==> src/rtl/countdown_timer_if.sv <==
// ============================================================================
// Module      : countdown_timer_if
// Description : Control/status bundle for the hh:mm:ss countdown timer.
//               The master drives the commands and the preset; the slave
//               (the timer) returns the remaining time and status flags.
// Revision    : 1.0 - initial release
// ============================================================================
`default_nettype none

interface countdown_timer_if;
    logic       tick;
    logic       clear;
    logic       load;
    logic [7:0] load_hr;
    logic [7:0] load_min;
    logic [7:0] load_sec;
    logic       start;
    logic       pause;
    logic       ack;
    logic [7:0] hrs;
    logic [7:0] min;
    logic [7:0] sec;
    logic       running;
    logic       alarm;
    logic       done;

    modport master (
        output tick, clear, load, load_hr, load_min, load_sec, start, pause, ack,
        input  hrs, min, sec, running, alarm, done
    );

    modport slave (
        input  tick, clear, load, load_hr, load_min, load_sec, start, pause, ack,
        output hrs, min, sec, running, alarm, done
    );
endinterface

`default_nettype wire

==> src/rtl/countdown_timer.sv <==
// ============================================================================
// Module      : countdown_timer
// Description : Hours/minutes/seconds countdown timer. Loads a clamped preset,
//               decrements once per tick with borrow across the fields and
//               raises a latched alarm at 00:00:00 that clears on ack or after
//               ALARM_TICKS ticks (ALARM_TICKS = 0 waits for ack only).
// Revision    : 1.0 - initial release
// ============================================================================
`default_nettype none

module countdown_timer #(
    parameter int HR_MAX      = 23,
    parameter int ALARM_TICKS = 30
) (
    input  logic             clk,
    input  logic             reset,
    countdown_timer_if.slave bus
);

    localparam logic [7:0] c_hr_max    = 8'(HR_MAX);
    localparam logic [7:0] c_field_max = 8'd59;
    // Counter only has to reach ALARM_TICKS-1; keep at least one bit so the
    // declaration stays legal when the timeout is disabled.
    localparam int         CNT_W       = (ALARM_TICKS > 1) ? $clog2(ALARM_TICKS) : 1;

    typedef enum logic [1:0] {
        ST_IDLE    = 2'd0,
        ST_RUN     = 2'd1,
        ST_PAUSE   = 2'd2,
        ST_EXPIRED = 2'd3
    } state_t;

    state_t           state_q,     state_d;
    logic [7:0]       hrs_q,       hrs_d;
    logic [7:0]       min_q,       min_d;
    logic [7:0]       sec_q,       sec_d;
    logic             running_q,   running_d;
    logic             alarm_q,     alarm_d;
    logic             done_q,      done_d;
    logic [CNT_W-1:0] alarm_cnt_q, alarm_cnt_d;

    logic [7:0]       dec_hrs;
    logic [7:0]       dec_min;
    logic [7:0]       dec_sec;
    logic             dec_zero;
    logic             time_zero;
    logic             alarm_limit_hit;

    assign time_zero = (hrs_q == 8'd0) && (min_q == 8'd0) && (sec_q == 8'd0);

    // The alarm timeout comparator only exists when a timeout is configured.
    if (ALARM_TICKS > 0) begin : g_alarm_timeout
        localparam logic [CNT_W-1:0] c_cnt_last = CNT_W'(ALARM_TICKS - 1);
        assign alarm_limit_hit = (alarm_cnt_q == c_cnt_last);
    end else begin : g_alarm_ack_only
        assign alarm_limit_hit = 1'b0;
    end

    // One-second decrement with borrow; only consulted while running, where
    // the time is known to be non-zero so no field can wrap below zero.
    always_comb begin
        dec_hrs = hrs_q;
        dec_min = min_q;
        dec_sec = sec_q;
        if (sec_q != 8'd0) begin
            dec_sec = sec_q - 8'd1;
        end else if (min_q != 8'd0) begin
            dec_sec = c_field_max;
            dec_min = min_q - 8'd1;
        end else if (hrs_q != 8'd0) begin
            dec_sec = c_field_max;
            dec_min = c_field_max;
            dec_hrs = hrs_q - 8'd1;
        end
        dec_zero = (dec_hrs == 8'd0) && (dec_min == 8'd0) && (dec_sec == 8'd0);
    end

    // Next-state and next-output logic; commands are resolved in the order
    // clear, load, ack, pause, start, tick, and each is only honoured in the
    // states where it has a meaning.
    always_comb begin
        state_d     = state_q;
        hrs_d       = hrs_q;
        min_d       = min_q;
        sec_d       = sec_q;
        alarm_cnt_d = alarm_cnt_q;
        done_d      = 1'b0;

        if (bus.clear) begin
            state_d = ST_IDLE;
            hrs_d   = 8'd0;
            min_d   = 8'd0;
            sec_d   = 8'd0;
        end else if (bus.load && (state_q != ST_RUN)) begin
            // Out-of-range presets saturate rather than being rejected.
            state_d = ST_IDLE;
            hrs_d   = (bus.load_hr  > c_hr_max)    ? c_hr_max    : bus.load_hr;
            min_d   = (bus.load_min > c_field_max) ? c_field_max : bus.load_min;
            sec_d   = (bus.load_sec > c_field_max) ? c_field_max : bus.load_sec;
        end else begin
            case (state_q)
                ST_IDLE, ST_PAUSE: begin
                    // A tick arriving with start is swallowed: RUN is entered
                    // this edge and the first decrement waits for the next tick.
                    if (bus.start && !time_zero) begin
                        state_d = ST_RUN;
                    end
                end
                ST_RUN: begin
                    if (bus.pause) begin
                        state_d = ST_PAUSE;
                    end else if (bus.tick) begin
                        hrs_d = dec_hrs;
                        min_d = dec_min;
                        sec_d = dec_sec;
                        if (dec_zero) begin
                            state_d     = ST_EXPIRED;
                            done_d      = 1'b1;
                            alarm_cnt_d = '0;
                        end
                    end
                end
                ST_EXPIRED: begin
                    if (bus.ack) begin
                        state_d = ST_IDLE;
                    end else if (bus.tick) begin
                        if (alarm_limit_hit) begin
                            state_d = ST_IDLE;
                        end else begin
                            alarm_cnt_d = alarm_cnt_q + CNT_W'(1);
                        end
                    end
                end
                default: begin
                    state_d = ST_IDLE;
                end
            endcase
        end

        running_d = (state_d == ST_RUN);
        alarm_d   = (state_d == ST_EXPIRED);
    end

    // State and registered outputs, cleared asynchronously.
    always_ff @(posedge clk or posedge reset) begin
        if (reset) begin
            state_q     <= ST_IDLE;
            hrs_q       <= 8'd0;
            min_q       <= 8'd0;
            sec_q       <= 8'd0;
            running_q   <= 1'b0;
            alarm_q     <= 1'b0;
            done_q      <= 1'b0;
            alarm_cnt_q <= '0;
        end else begin
            state_q     <= state_d;
            hrs_q       <= hrs_d;
            min_q       <= min_d;
            sec_q       <= sec_d;
            running_q   <= running_d;
            alarm_q     <= alarm_d;
            done_q      <= done_d;
            alarm_cnt_q <= alarm_cnt_d;
        end
    end

    assign bus.hrs     = hrs_q;
    assign bus.min     = min_q;
    assign bus.sec     = sec_q;
    assign bus.running = running_q;
    assign bus.alarm   = alarm_q;
    assign bus.done    = done_q;

endmodule

`default_nettype wire

==> src/flat_wrapper.sv <==
// flat-port wrapper written by rule: the top's interface ports become plain ports
module countdown_timer_flat 
#(
    parameter int HR_MAX      = 23,
    parameter int ALARM_TICKS = 30
)
  (clk, reset, bus_tick, bus_clear, bus_load, bus_load_hr, bus_load_min, bus_load_sec, bus_start, bus_pause, bus_ack, bus_hrs, bus_min, bus_sec, bus_running, bus_alarm, bus_done);
  countdown_timer_if bus_i ();
  input  logic clk;
  input  logic reset;
  input wire logic [$bits(bus_i.tick)-1:0] bus_tick;
  input wire logic [$bits(bus_i.clear)-1:0] bus_clear;
  input wire logic [$bits(bus_i.load)-1:0] bus_load;
  input wire logic [$bits(bus_i.load_hr)-1:0] bus_load_hr;
  input wire logic [$bits(bus_i.load_min)-1:0] bus_load_min;
  input wire logic [$bits(bus_i.load_sec)-1:0] bus_load_sec;
  input wire logic [$bits(bus_i.start)-1:0] bus_start;
  input wire logic [$bits(bus_i.pause)-1:0] bus_pause;
  input wire logic [$bits(bus_i.ack)-1:0] bus_ack;
  output wire logic [$bits(bus_i.hrs)-1:0] bus_hrs;
  output wire logic [$bits(bus_i.min)-1:0] bus_min;
  output wire logic [$bits(bus_i.sec)-1:0] bus_sec;
  output wire logic [$bits(bus_i.running)-1:0] bus_running;
  output wire logic [$bits(bus_i.alarm)-1:0] bus_alarm;
  output wire logic [$bits(bus_i.done)-1:0] bus_done;
  assign bus_i.tick = bus_tick;
  assign bus_i.clear = bus_clear;
  assign bus_i.load = bus_load;
  assign bus_i.load_hr = bus_load_hr;
  assign bus_i.load_min = bus_load_min;
  assign bus_i.load_sec = bus_load_sec;
  assign bus_i.start = bus_start;
  assign bus_i.pause = bus_pause;
  assign bus_i.ack = bus_ack;
  assign bus_hrs = bus_i.hrs;
  assign bus_min = bus_i.min;
  assign bus_sec = bus_i.sec;
  assign bus_running = bus_i.running;
  assign bus_alarm = bus_i.alarm;
  assign bus_done = bus_i.done;
  countdown_timer #(.HR_MAX(HR_MAX), .ALARM_TICKS(ALARM_TICKS)) u_core (.clk(clk), .reset(reset), .bus(bus_i));
endmodule
==> config.mk <==
export PLATFORM = ihp-sg13g2
export DESIGN_NAME = countdown_timer_flat
export DESIGN_NICKNAME = d
export VERILOG_FILES = /design/src/rtl/countdown_timer_if.sv /design/src/rtl/countdown_timer.sv /design/src/flat_wrapper.sv
export SDC_FILE = /design/constraint.sdc
export NUM_CORES = 1
export LEC_CHECK = 0
export BUFFER_PORTS_ARGS = -buffer_cell sg13g2_buf_2
export CAP_MARGIN = 20
export CORE_UTILIZATION = 56
export DETAILED_ROUTE_END_ITERATION = 12
export MAX_ROUTING_LAYER = Metal4
export PLACE_DENSITY = 0.81
export SLEW_MARGIN = 0
export SYNTH_ARGS = -nofsm -noshare
export SYNTH_HDL_FRONTEND = slang
export SYNTH_SLANG_ARGS = --single-unit
==> constraint.sdc <==
create_clock -name clk -period 1.8 [get_ports clk]
set_clock_uncertainty 0.05 [all_clocks]
set_input_delay 0.36 -clock clk [delete_from_list [all_inputs] [get_ports clk]]
set_output_delay 0.36 -clock clk [all_outputs]
set_load 0.005 [all_outputs]
==> impl_metrics.tcl, run 1 <==
set metrics [dict create \
    cp_top_family "simple AND/OR/NAND/NOR gates" \
    arrival_ns 1.79 \
    max_stage_delay_ns 0.29 \
    io_buffers 58 \
    place_area_sq_mm 0.005011 \
    gr-usage-all-layers_pct 13.52 \
    hold_buffers 0 \
    synth_common_cells "41 x o21ai_1, 34 x dfrbpq_1, 28 x nand2_1, 26 x a21oi_1, 26 x nor2_1" \
    rows 22 \
    drv_fanout 0 \
    startpoint_type "flip-flop" \
    grt_max_degree 9 \
    worstSetupEndpointType "flip-flop" \
    die_width_um 122.7 \
    cp_max_fo 8 \
    total_power_mw 2.064 \
    synth_area_per_cell_sq_um 13.73 \
    grt_pass1_vias 2790 \
    worst_pin_slew_ns 0.2965 \
    syn_area_sq_mm 0.004311 \
    tapcell.inserted 0 \
    yosysMostFrequentCell "o21ai_1" \
    cts_buffers 9 \
    wire_per_inst_um 25.10 \
    ios 59 \
    finalCritPeriodShare_pct 96.29 \
    slew_violations 0 \
    synth_area_leader_cell "dfrbpq_1" \
    drive_above_1_share_pct 19.57 \
    synthCells 314 \
    yosys_warnings 1 \
    start_util_pct 59.34 \
    wl_metal3_um 4795 \
    core_area_sq_mm 0.007265 \
    slew_headroom_pct 88.18 \
    die_area_sq_mm 0.01507 \
    drv_cap 0 \
    wl_um 10520 \
    min_period_ns 1.733 \
    rr_endpoint "u_core.alarm_cnt_q[1]$_DFFE_PP0P_" \
    synth_cell_types 31 \
    hold_start "bus_clear" \
    finalSetupViolations 0 \
    crit_required_ns 1.85 \
    leakage_nw 150.8 \
    r2r_slack_ns 0.07 \
    dr.first_iter.drc_count 187 \
    hpwl_um 8353 \
    dp.cells 396 \
    n_antenna_cell 0 \
    worst_ir_drop_vdd_uv 3184 \
    path_clk_slew_ns 0.04 \
    min_path_type "in -> reg" \
    cp_cell_sequence "or4_1 > or3_1 > or2_1 > a221oi_1 > and4_2 > and4_2 > o21ai_1" \
    dr_total_vias 2756 \
    cts-htree-levels 3 \
    critPathKind "reg -> reg" \
    clock-root-buffer "buf_4" \
    place_congestion 0.6827 \
    fmax_mhz 577.0 \
    ant_nets 0 \
    rr_worst_depth 7 \
    status "complete, no violations" \
    ys.flop_type "dfrbpq_1" \
    synth.ff_latch_count 34 \
    antenna_found_initial 0 \
    hold_viol 0 \
    timing.rr.start "u_core.bus.sec[1]$_DFFE_PP0P_" \
    fin_cells 419 \
    die_h_um 122.7 \
    metal4_length_um 660 \
    drt-pass1-iter-count 4 \
    hold_depth 2 \
    layout.nets 447 \
    crit_buf_inv 0 \
    crit_slowest_cell "or4_1" \
    metal2Wirelength_um 5063 \
    synthDominantCellAreaShare_pct 38.64 \
    grt.overflow.total 0 \
    p_per_area_mw_per_mm2 393.4 \
    hold_ws_ns 0.2563 \
    crit_top_cell "and4_2" \
    clkSinkCount 34 \
    synthToLayoutAreaGrowth_pct 21.72 \
    cts_tree "built" \
    ctsLongestPathBuffers 2 \
    synth_fp_nets 346 \
    fin_area_sq_mm 0.005247 \
    grt_pass1_wl_um 16880 \
    drc_errors 0 \
    vias_per_cell 6.578 \
    min_to "u_core.bus.hrs[4]$_DFFE_PP0P_" \
    synth.area.top_cells "dfrbpq_1 39%, o21ai_1 8.6%, a21oi_1 5.5%, nand2_1 4.7%, nor2_1 4.4%" \
    ys_seq_area_share_pct 38.64 \
    insertion_delay_ns 0.23 \
]
layout make-up:
class	instances	area (sq um)
clock inverter	6	32.66
timing repair buffer	98	821.9
inverter	18	97.98
multi-input combinational	254	2498
fill	365	2018
clock buffer	9	130.6
sequential	34	1666
worst max-delay path by stage:
stage,cells after the start,endpoint,slack [ns],start
2_1_floorplan,7,u_core.alarm_cnt_q[1]$_DFFE_PP0P_,0.21,u_core.bus.sec[0]$_DFFE_PP0P_
3_3_place_gp,8,u_core.bus.alarm$_DFF_PP0_,0.13,u_core.bus.sec[1]$_DFFE_PP0P_
3_5_place_dp,8,u_core.bus.alarm$_DFF_PP0_,0.05,u_core.bus.sec[1]$_DFFE_PP0P_
4_1_cts,8,u_core.bus.alarm$_DFF_PP0_,0.03,u_core.bus.sec[1]$_DFFE_PP0P_
5_1_grt,8,u_core.alarm_cnt_q[1]$_DFFE_PP0P_,-0.02,u_core.bus.sec[1]$_DFFE_PP0P_
6_report,7,u_core.alarm_cnt_q[1]$_DFFE_PP0P_,0.07,u_core.bus.sec[1]$_DFFE_PP0P_
layout by cell type, fill, tap and decap left out, types with 5 or more instances in the layout:
master / Yosys / layout
nand3_1: 18 / 18
nand2_1: 28 / 28
a221oi_1: 7 / 7
buf_2: 2 / 61
a21o_1: 6 / 6
nor2b_1: 7 / 7
nor3_1: 16 / 16
nor4_1: 11 / 10
nor4_2: 4 / 5
or2_1: 8 / 8
dfrbpq_1: 34 / 34
o21ai_1: 41 / 41
inv_1: 18 / 24
buf_1: 6 / 37
or4_1: 6 / 6
nand4_1: 8 / 8
and2_1: 7 / 7
a21oi_1: 26 / 26
nor2_1: 26 / 26
nand2b_1: 14 / 14
buf_4: 0 / 9
kinds of logic (layout without fill, tap and decap cells):
group / count (synthesis) / in the layout / synth area share (%)
AND/OR/NAND/NOR: 164 / 164 / 36.07
XOR/XNOR: 1 / 1 / 0.3367
multiplexers: 4 / 4 / 1.684
buffers and inverters: 26 / 131 / 3.704
flip-flops: 34 / 34 / 38.64
AO/OA/AOI/OAI: 85 / 85 / 19.57
state kept, by name, indices dropped and copies added, names as in the netlist:
signal and count:
u_core.bus.alarm 1, u_core.bus.done 1, u_core.bus.sec 8, u_core.alarm_cnt_q 5, u_core.state_q 2, u_core.bus.min 8
u_core.bus.running 1, u_core.bus.hrs 8
power breakdown:
part | internal [mW] | switching, mW
registers | 1.10 | 0.0664
logic | 0.216 | 0.287
clock network | 0.193 | 0.197
total | 1.51 | 0.551
repair_timing:
item                                    in CTS  in global routing
endpoints found under the setup margin       0                 12
endpoints found under the hold margin        0                  0
setup buffers                                0                  8
resized for setup                            0                  2
metrics by stage:
stage	util [%]	worst slack (ns)	setup TNS [ns]
2_1_floorplan	-	0.2063	0
3_3_place_gp	68.98	0.1325	0
3_5_place_dp	68.98	0.05065	0
4_1_cts	71.23	0.03028	0
5_1_grt	72.23	-0.02479	-0.07718
6_report	72.23	0.06679	0
metal layers:
layer,GRT usage (%),vias up,share of wire [%]
Metal1,-,1372,-
Metal2,23.19,1272,48
Metal3,16.08,112,46
Metal4,0.4300,0,6.3
Metal5,-,-,0
(Power assumes the default switching activity.)
==> run 2: changes to the inputs <==
Settings changed: ABC_AREA set to 1.
Clock period 1.8 ns to 1.7 ns, I/O delays scaled along.
==> run 2 against run 1 <==
  * The run now ends with negative setup slack unresolved
  * Utilization is 11 points higher
  * Maximum frequency is 12% lower
  * Critical path depth is 12 higher
  * Critical path type unchanged
  * Critical endpoint is now u_core.alarm_cnt_q[4]$_DFFE_PP0P_
  * Largest cell class unchanged
  * Largest power group unchanged
  * Highest routed layer unchanged
==> impl_metrics.tcl, run 2 <==
set metrics [dict create \
    cts_tree "built" \
    crit_top_cell "nand2_1" \
    worstSetupEndpointType "flip-flop" \
    clock-root-buffer "buf_4" \
    startpoint_type "flip-flop" \
    clkSinkCount 34 \
    cp_cell_sequence "inv_1 > nand4_1 > buf_2 > nor3_2 > buf_2 > nand4_1 > nand2_1 > nand2_1 > nand2_1 > nand2_2 > nor2b_1 > nand2_1 > nor2_2 > nand2_2 > nand2_2 > nand2_2 > buf_8 > nand2_1 > o21ai_1" \
    fin_area_sq_mm 0.006024 \
    num-fill-cells 304 \
    max_stage_delay_ns 0.19 \
    p_per_area_mw_per_mm2 389.7 \
    synth_area_per_cell_sq_um 12.07 \
    drv_cap 0 \
    core_area_sq_mm 0.007225 \
    rows 22 \
    slew_violations 0 \
    yosys_warnings 1 \
    vias_per_cell 5.833 \
    rsz0062_at_grt "yes" \
    fmax_mhz 506.0 \
    dp.cells 504 \
    synth.area.top_cells "dfrbpq_1 39%, nand2_1 14%, o21ai_1 6.8%, inv_1 6.3%, nor2_1 5.9%" \
    muxShareOfSynthArea_pct 0 \
    drive_above_1_share_pct 23.90 \
    synth_comb_area_leader "simple AND/OR/NAND/NOR gates" \
    ys_seq_area_share_pct 38.77 \
    syn_area_sq_mm 0.004296 \
    synth_xor_xnor_area_share_pct 1.689 \
    worst_ir_drop_vdd_uv 7782 \
    start_util_pct 59.47 \
    crit_slowest_cell "dfrbpq_1" \
    tapcell.inserted 0 \
    synth_cell_types 25 \
    path_clk_slew_ns 0.04 \
    layout.nets 571 \
    ctsLongestPathBuffers 2 \
    place_ws_ns -0.1955 \
    violations "negative setup slack" \
    grt_pass1_vias 3002 \
    synthToLayoutAreaGrowth_pct 40.20 \
    final_cell_mix "108 x buf_1, 66 x buf_2, 63 x nand2_1" \
    synthCells 356 \
    ios 59 \
    dr.first_iter.drc_count 318 \
    die_h_um 122.6 \
    min_path_type "reg -> reg" \
    cts-htree-levels 3 \
    arrival_ns 2.03 \
    fin_util_pct 83.38 \
    status "complete, but fails checks" \
    yosys.area_share.simple_pct 38.56 \
    ant_nets 0 \
    place_congestion 0.6860 \
    hold_viol 0 \
    drt-pass1-iter-count 4 \
    drv_fanout 0 \
    synth_area_leader_cell "dfrbpq_1" \
    dr_total_vias 3173 \
    setup_ws_ns -0.2764 \
    io_buffers 58 \
    wire_per_inst_um 21.99 \
    synth-compound-area-share_pct 13.43 \
    die_area_sq_mm 0.01503 \
    slew_headroom_pct 88.12 \
    cp_top_family "simple AND/OR/NAND/NOR gates" \
    ys.flop_type "dfrbpq_1" \
    gr-usage-all-layers_pct 14.13 \
    grt_pass1_wl_um 17860 \
    yosysMostFrequentCell "nand2_1" \
    hpwl_um 8837 \
    synthDominantCellAreaShare_pct 38.77 \
    place_area_sq_mm 0.005496 \
    synth_common_cells "84 x nand2_1, 50 x inv_1, 35 x nor2_1, 34 x dfrbpq_1, 32 x o21ai_1" \
    drc_errors 0 \
    antenna_found_initial 0 \
    n_antenna_cell 0 \
    finalCritPeriodShare_pct 116.3 \
    cts_buffers 9 \
    wl_um 11970 \
    min_period_ns 1.976 \
    layout_commonest_cell "buf_1" \
    synth_fp_nets 388 \
    cp_max_fo 6 \
    grt.overflow.total 0 \
    fin_cells 544 \
    worst_pin_slew_ns 0.2978 \
    grt_max_degree 9 \
    die_width_um 122.6 \
    hold_buffers 0 \
    synth.ff_latch_count 34 \
    finalSetupViolations 9 \
    leakage_nw 114.0 \
    critPathKind "reg -> reg" \
    crit_required_ns 1.75 \
    insertion_delay_ns 0.22 \
    crit_buf_inv 4 \
]
==> run 2: cell count changes after synthesis, moves of 6 or more <==
| cell | previous run | this run |
|---|---|---|
| nor2_1 | 26 | 35 |
| nand2_1 | 28 | 84 |
| or2_1 | 8 | 1 |
| nand3_1 | 18 | 26 |
| nor3_1 | 16 | 10 |
| nor4_1 | 11 | 5 |
| inv_1 | 18 | 50 |
| or4_1 | 6 | 0 |
| o21ai_1 | 41 | 32 |
| a21oi_1 | 26 | 18 |
==> run 2: layer usage <==
| metal | routed length [um] | GRT usage (%) | up-vias |
|---|---|---|---|
| Metal1 | - | - | 1559 |
| Metal2 | 5859 | 24.88 | 1401 |
| Metal3 | 4952 | 15.88 | 213 |
| Metal4 | 1153 | 1.044 | 0 |
| Metal5 | 0 | - | - |
==> run 2: final cells by class <==
type / instances / area (sq um) / area share [%]
inverter: 52 / 288.5 / 4.789
multi-input combinational: 265 / 2435 / 40.42
sequential: 34 / 1669 / 27.71
timing repair buffer: 177 / 1461 / 24.25
clock inverter: 6 / 32.66 / 0.5422
clock buffer: 10 / 137.9 / 2.289
==> run 2: worst register-to-register path, stage by stage (launching register included) <==
cell and delay [ns]:
dfrbpq_1 0.19, inv_1 0.06, nand4_1 0.12, buf_2 0.12, nor3_2 0.15, buf_2 0.14
nand4_1 0.14, nand2_1 0.07, nand2_1 0.06, nand2_1 0.07, nand2_2 0.07, nor2b_1 0.09
nand2_1 0.09, nor2_2 0.09, nand2_2 0.06, nand2_2 0.04, nand2_2 0.08, buf_8 0.11
nand2_1 0.04, o21ai_1 0.04
==> run 2: per-stage QoR <==
stage	power [mW]	hold WS [ns]	TNS, ns
2_1_floorplan	1.526	0.2269	-1.390
3_3_place_gp	1.791	0.2404	-0.5193
3_5_place_dp	1.812	0.2462	-1.123
4_1_cts	2.251	0.2629	-1.172
5_1_grt	2.461	0.2734	-3.572
6_report	2.347	0.2624	-2.265
==> run 2: what timing repair did <==
action | CTS | global route
setup endpoints to repair | 9 | 17
cloned | 0 | 0
gates resized for setup | 8 | 35
setup buffers | 11 | 15
pin swaps | 11 | 22
==> run 2: worst paths after layout <==
kind	start	endpoint	slack [ns]	cells past startpoint
worst max-delay path	u_core.bus.sec[4]$_DFFE_PP0P_	u_core.alarm_cnt_q[4]$_DFFE_PP0P_	-0.28	19
worst max register to register	u_core.bus.sec[4]$_DFFE_PP0P_	u_core.alarm_cnt_q[4]$_DFFE_PP0P_	-0.28	19
worst min-delay path	u_core.alarm_cnt_q[2]$_DFFE_PP0P_	u_core.alarm_cnt_q[2]$_DFFE_PP0P_	0.26	2
max in group asynchronous	reset	u_core.bus.sec[0]$_DFFE_PP0P_	0.89	3
min in group asynchronous	reset	u_core.bus.hrs[0]$_DFFE_PP0P_	0.42	2
worst min register to register	u_core.alarm_cnt_q[2]$_DFFE_PP0P_	u_core.alarm_cnt_q[2]$_DFFE_PP0P_	0.26	2
==> run 2: cells by family (layout without fill, tap and decap cells) <==
| family | Yosys count | after routing |
|---|---|---|
| flops | 34 | 34 |
| buf+inv | 57 | 245 |
| compound gates | 60 | 60 |
| simple gates | 200 | 200 |
| xor+xnor | 5 | 5 |
==> run 2: power breakdown <==
part | switching (mW) | internal [mW]
registers | 0.0255 | 1.16
logic | 0.423 | 0.320
clock network | 0.205 | 0.211
total | 0.654 | 1.69
==> run 3: changes to the inputs <==
Settings changed: PLACE_DENSITY 0.81 to 0.82.
==> run 3 against run 2 <==
  * The flow still finishes with violations (negative setup slack)
  * Flip-flop and latch count is the same
  * Worst setup slack lost 0.033 ns
  * Critical path depth unchanged
  * Sequential power about the same
  * Final cell count down 1.3%
  * Power fell by 1.9%
  * Die area did not move
  * Critical path type unchanged
  * Largest power group unchanged
==> impl_metrics.tcl, run 3 (synthesis results as in run 2) <==
set metrics [dict create \
    status "complete, but fails checks" \
    violations "negative setup slack" \
    metal4_length_um 679 \
    drc_errors 0 \
    arrival_ns 2.05 \
    seq_power_share_pct 51.6 \
    slew_headroom_pct 84.18 \
    hold_viol 0 \
    die_h_um 122.6 \
    worst_ir_drop_vdd_uv 7785 \
    slew_violations 0 \
    grt_max_degree 9 \
    max_stage_delay_ns 0.19 \
    critPathKind "reg -> reg" \
    crit_required_ns 1.74 \
    internal_power_mw 1.683 \
    drv_cap 0 \
    min_period_ns 2.009 \
    metal3_usage_pct 15.19 \
    io_buffers 58 \
    cp_cell_sequence "buf_1 > buf_1 > buf_1 > buf_1 > buf_1 > buf_1 > buf_1 > buf_1 > buf_1 > and2_1 > o21ai_1 > nand3_1 > nor2_1 > nand3_1 > nor2_2 > nand2_2 > nand2_2 > nand2_2 > o21ai_1" \
    tapcell.inserted 0 \
    place_congestion 0.6411 \
    gr-usage-all-layers_pct 13.77 \
    worst_pin_slew_ns 0.3967 \
    rows 22 \
    n_antenna_cell 0 \
    p_switching_mw 0.6196 \
    synthToLayoutAreaGrowth_pct 36.36 \
    p_per_area_mw_per_mm2 393.1 \
    num-fill-cells 330 \
    switching_share_pct 26.90 \
    path_clk_slew_ns 0.05 \
    fin_setup_tns_ns -2.516 \
    drt-pass1-iter-count 4 \
    cts_buffers 9 \
    cts_tree "built" \
    crit_buf_inv 9 \
    grt_pass1_vias 2858 \
    layout_commonest_cell "buf_1" \
    crit_top_cell "buf_1" \
    die_area_sq_mm 0.01503 \
    layout.nets 564 \
    clkPwrFrac_pct 18.1 \
    hold_buffers 0 \
    clock-root-buffer "buf_4" \
    rsz0062_at_grt "yes" \
    grt_pass1_wl_um 17220 \
    min_path_type "reg -> reg" \
    wire_per_inst_um 20.63 \
    crit_slowest_cell "dfrbpq_1" \
    wl_metal3_um 4734 \
    hpwl_um 8648 \
    finalSetupViolations 9 \
    dr.first_iter.drc_count 250 \
    startpoint_type "flip-flop" \
    cp_max_fo 8 \
    dr_total_vias 2968 \
    drv_fanout 0 \
    wl_um 11080 \
    fmax_mhz 497.7 \
    ctsLongestPathBuffers 2 \
    cp_top_family "simple AND/OR/NAND/NOR gates" \
    ios 59 \
    final_cell_mix "101 x buf_1, 78 x nand2_1, 68 x buf_2" \
    setup_ws_ns -0.3093 \
    vias_per_cell 5.527 \
    die_width_um 122.6 \
    combPwrFrac_pct 30.3 \
    antenna_found_initial 0 \
    use_metal4_pct 0 \
    cts-htree-levels 3 \
    worstSetupEndpointType "flip-flop" \
    top_usage_layer "Metal2" \
    metal2Wirelength_um 5666 \
    clkSinkCount 34 \
    drive_above_1_share_pct 20.11 \
    finalCritPeriodShare_pct 118.2 \
    use_metal2_pct 25.64 \
    ant_nets 0 \
    core_area_sq_mm 0.007225 \
    leakage_nw 117.4 \
    start_util_pct 59.47 \
    insertion_delay_ns 0.23 \
    fin_util_pct 81.09 \
    grt.overflow.total 0 \
]
[run 3: worst paths after layout]
kind                                                      to  slack [ns]                               from  depth (start not counted)
setup / recovery           u_core.alarm_cnt_q[3]$_DFFE_PP0P_       -0.31      u_core.bus.sec[4]$_DFFE_PP0P_                         19
hold / removal             u_core.alarm_cnt_q[2]$_DFFE_PP0P_        0.26  u_core.alarm_cnt_q[2]$_DFFE_PP0P_                          2
setup reg to reg           u_core.alarm_cnt_q[3]$_DFFE_PP0P_       -0.31      u_core.bus.sec[4]$_DFFE_PP0P_                         19
hold reg to reg            u_core.alarm_cnt_q[2]$_DFFE_PP0P_        0.26  u_core.alarm_cnt_q[2]$_DFFE_PP0P_                          2
max in group asynchronous        u_core.state_q[0]$_DFF_PP0_        0.91                              reset                          3
min in group asynchronous      u_core.bus.hrs[6]$_DFFE_PP0P_        0.40                              reset                          2
[run 3: layout make-up]
| class | instances | area (sq um) | area share [%] |
|---|---|---|---|
| inverter | 52 | 288.5 | 4.924 |
| multi-input combinational | 265 | 2350 | 40.11 |
| clock inverter | 6 | 32.66 | 0.5574 |
| sequential | 34 | 1669 | 28.49 |
| clock buffer | 10 | 137.9 | 2.354 |
| timing repair buffer | 170 | 1381 | 23.57 |
[run 3: metal layers]
layer	vias to the layer above	share of wire, %
Metal5	-	0
Metal2	1301	51
Metal3	124	43
Metal1	1543	-
Metal4	0	6.1
[run 3: power groups by stage]
| stage | logic [mW] | clock network (mW) | registers (mW) |
|---|---|---|---|
| finish | 0.699 | 0.416 | 1.19 |
| detailed placement | 0.612 | 0 | 1.20 |
| floorplan | 0.313 | 0 | 1.21 |
| global placement | 0.597 | 0 | 1.20 |
| global route | 0.774 | 0.456 | 1.19 |
| CTS | 0.659 | 0.420 | 1.19 |
[run 3: repair_timing]
action | in CTS | in global routing
pin swaps | 11 | 3
setup endpoints to repair | 9 | 13
gates resized for setup | 10 | 5
setup buffers | 13 | 10
[run 3: per-stage QoR]
stage / cells / total power [mW] / hold slack, ns / area, sq um / worst slack [ns]
floorplan: 356 / 1.526 / 0.2269 / 4300 / -0.1959
global placement: 500 / 1.793 / 0.2413 / 5474 / -0.1024
detailed placement: 500 / 1.809 / 0.2480 / 5474 / -0.2695
CTS: 528 / 2.265 / 0.2606 / 5781 / -0.1618
global route: 537 / 2.420 / 0.2668 / 5859 / -0.4474
finish: 537 / 2.303 / 0.2638 / 5859 / -0.3093
[run 3: worst min-delay path: stages, from the launching register on]
cell and delay, ns:
dfrbpq_1 0.19, nand2_1 0.05, o21ai_1 0.04
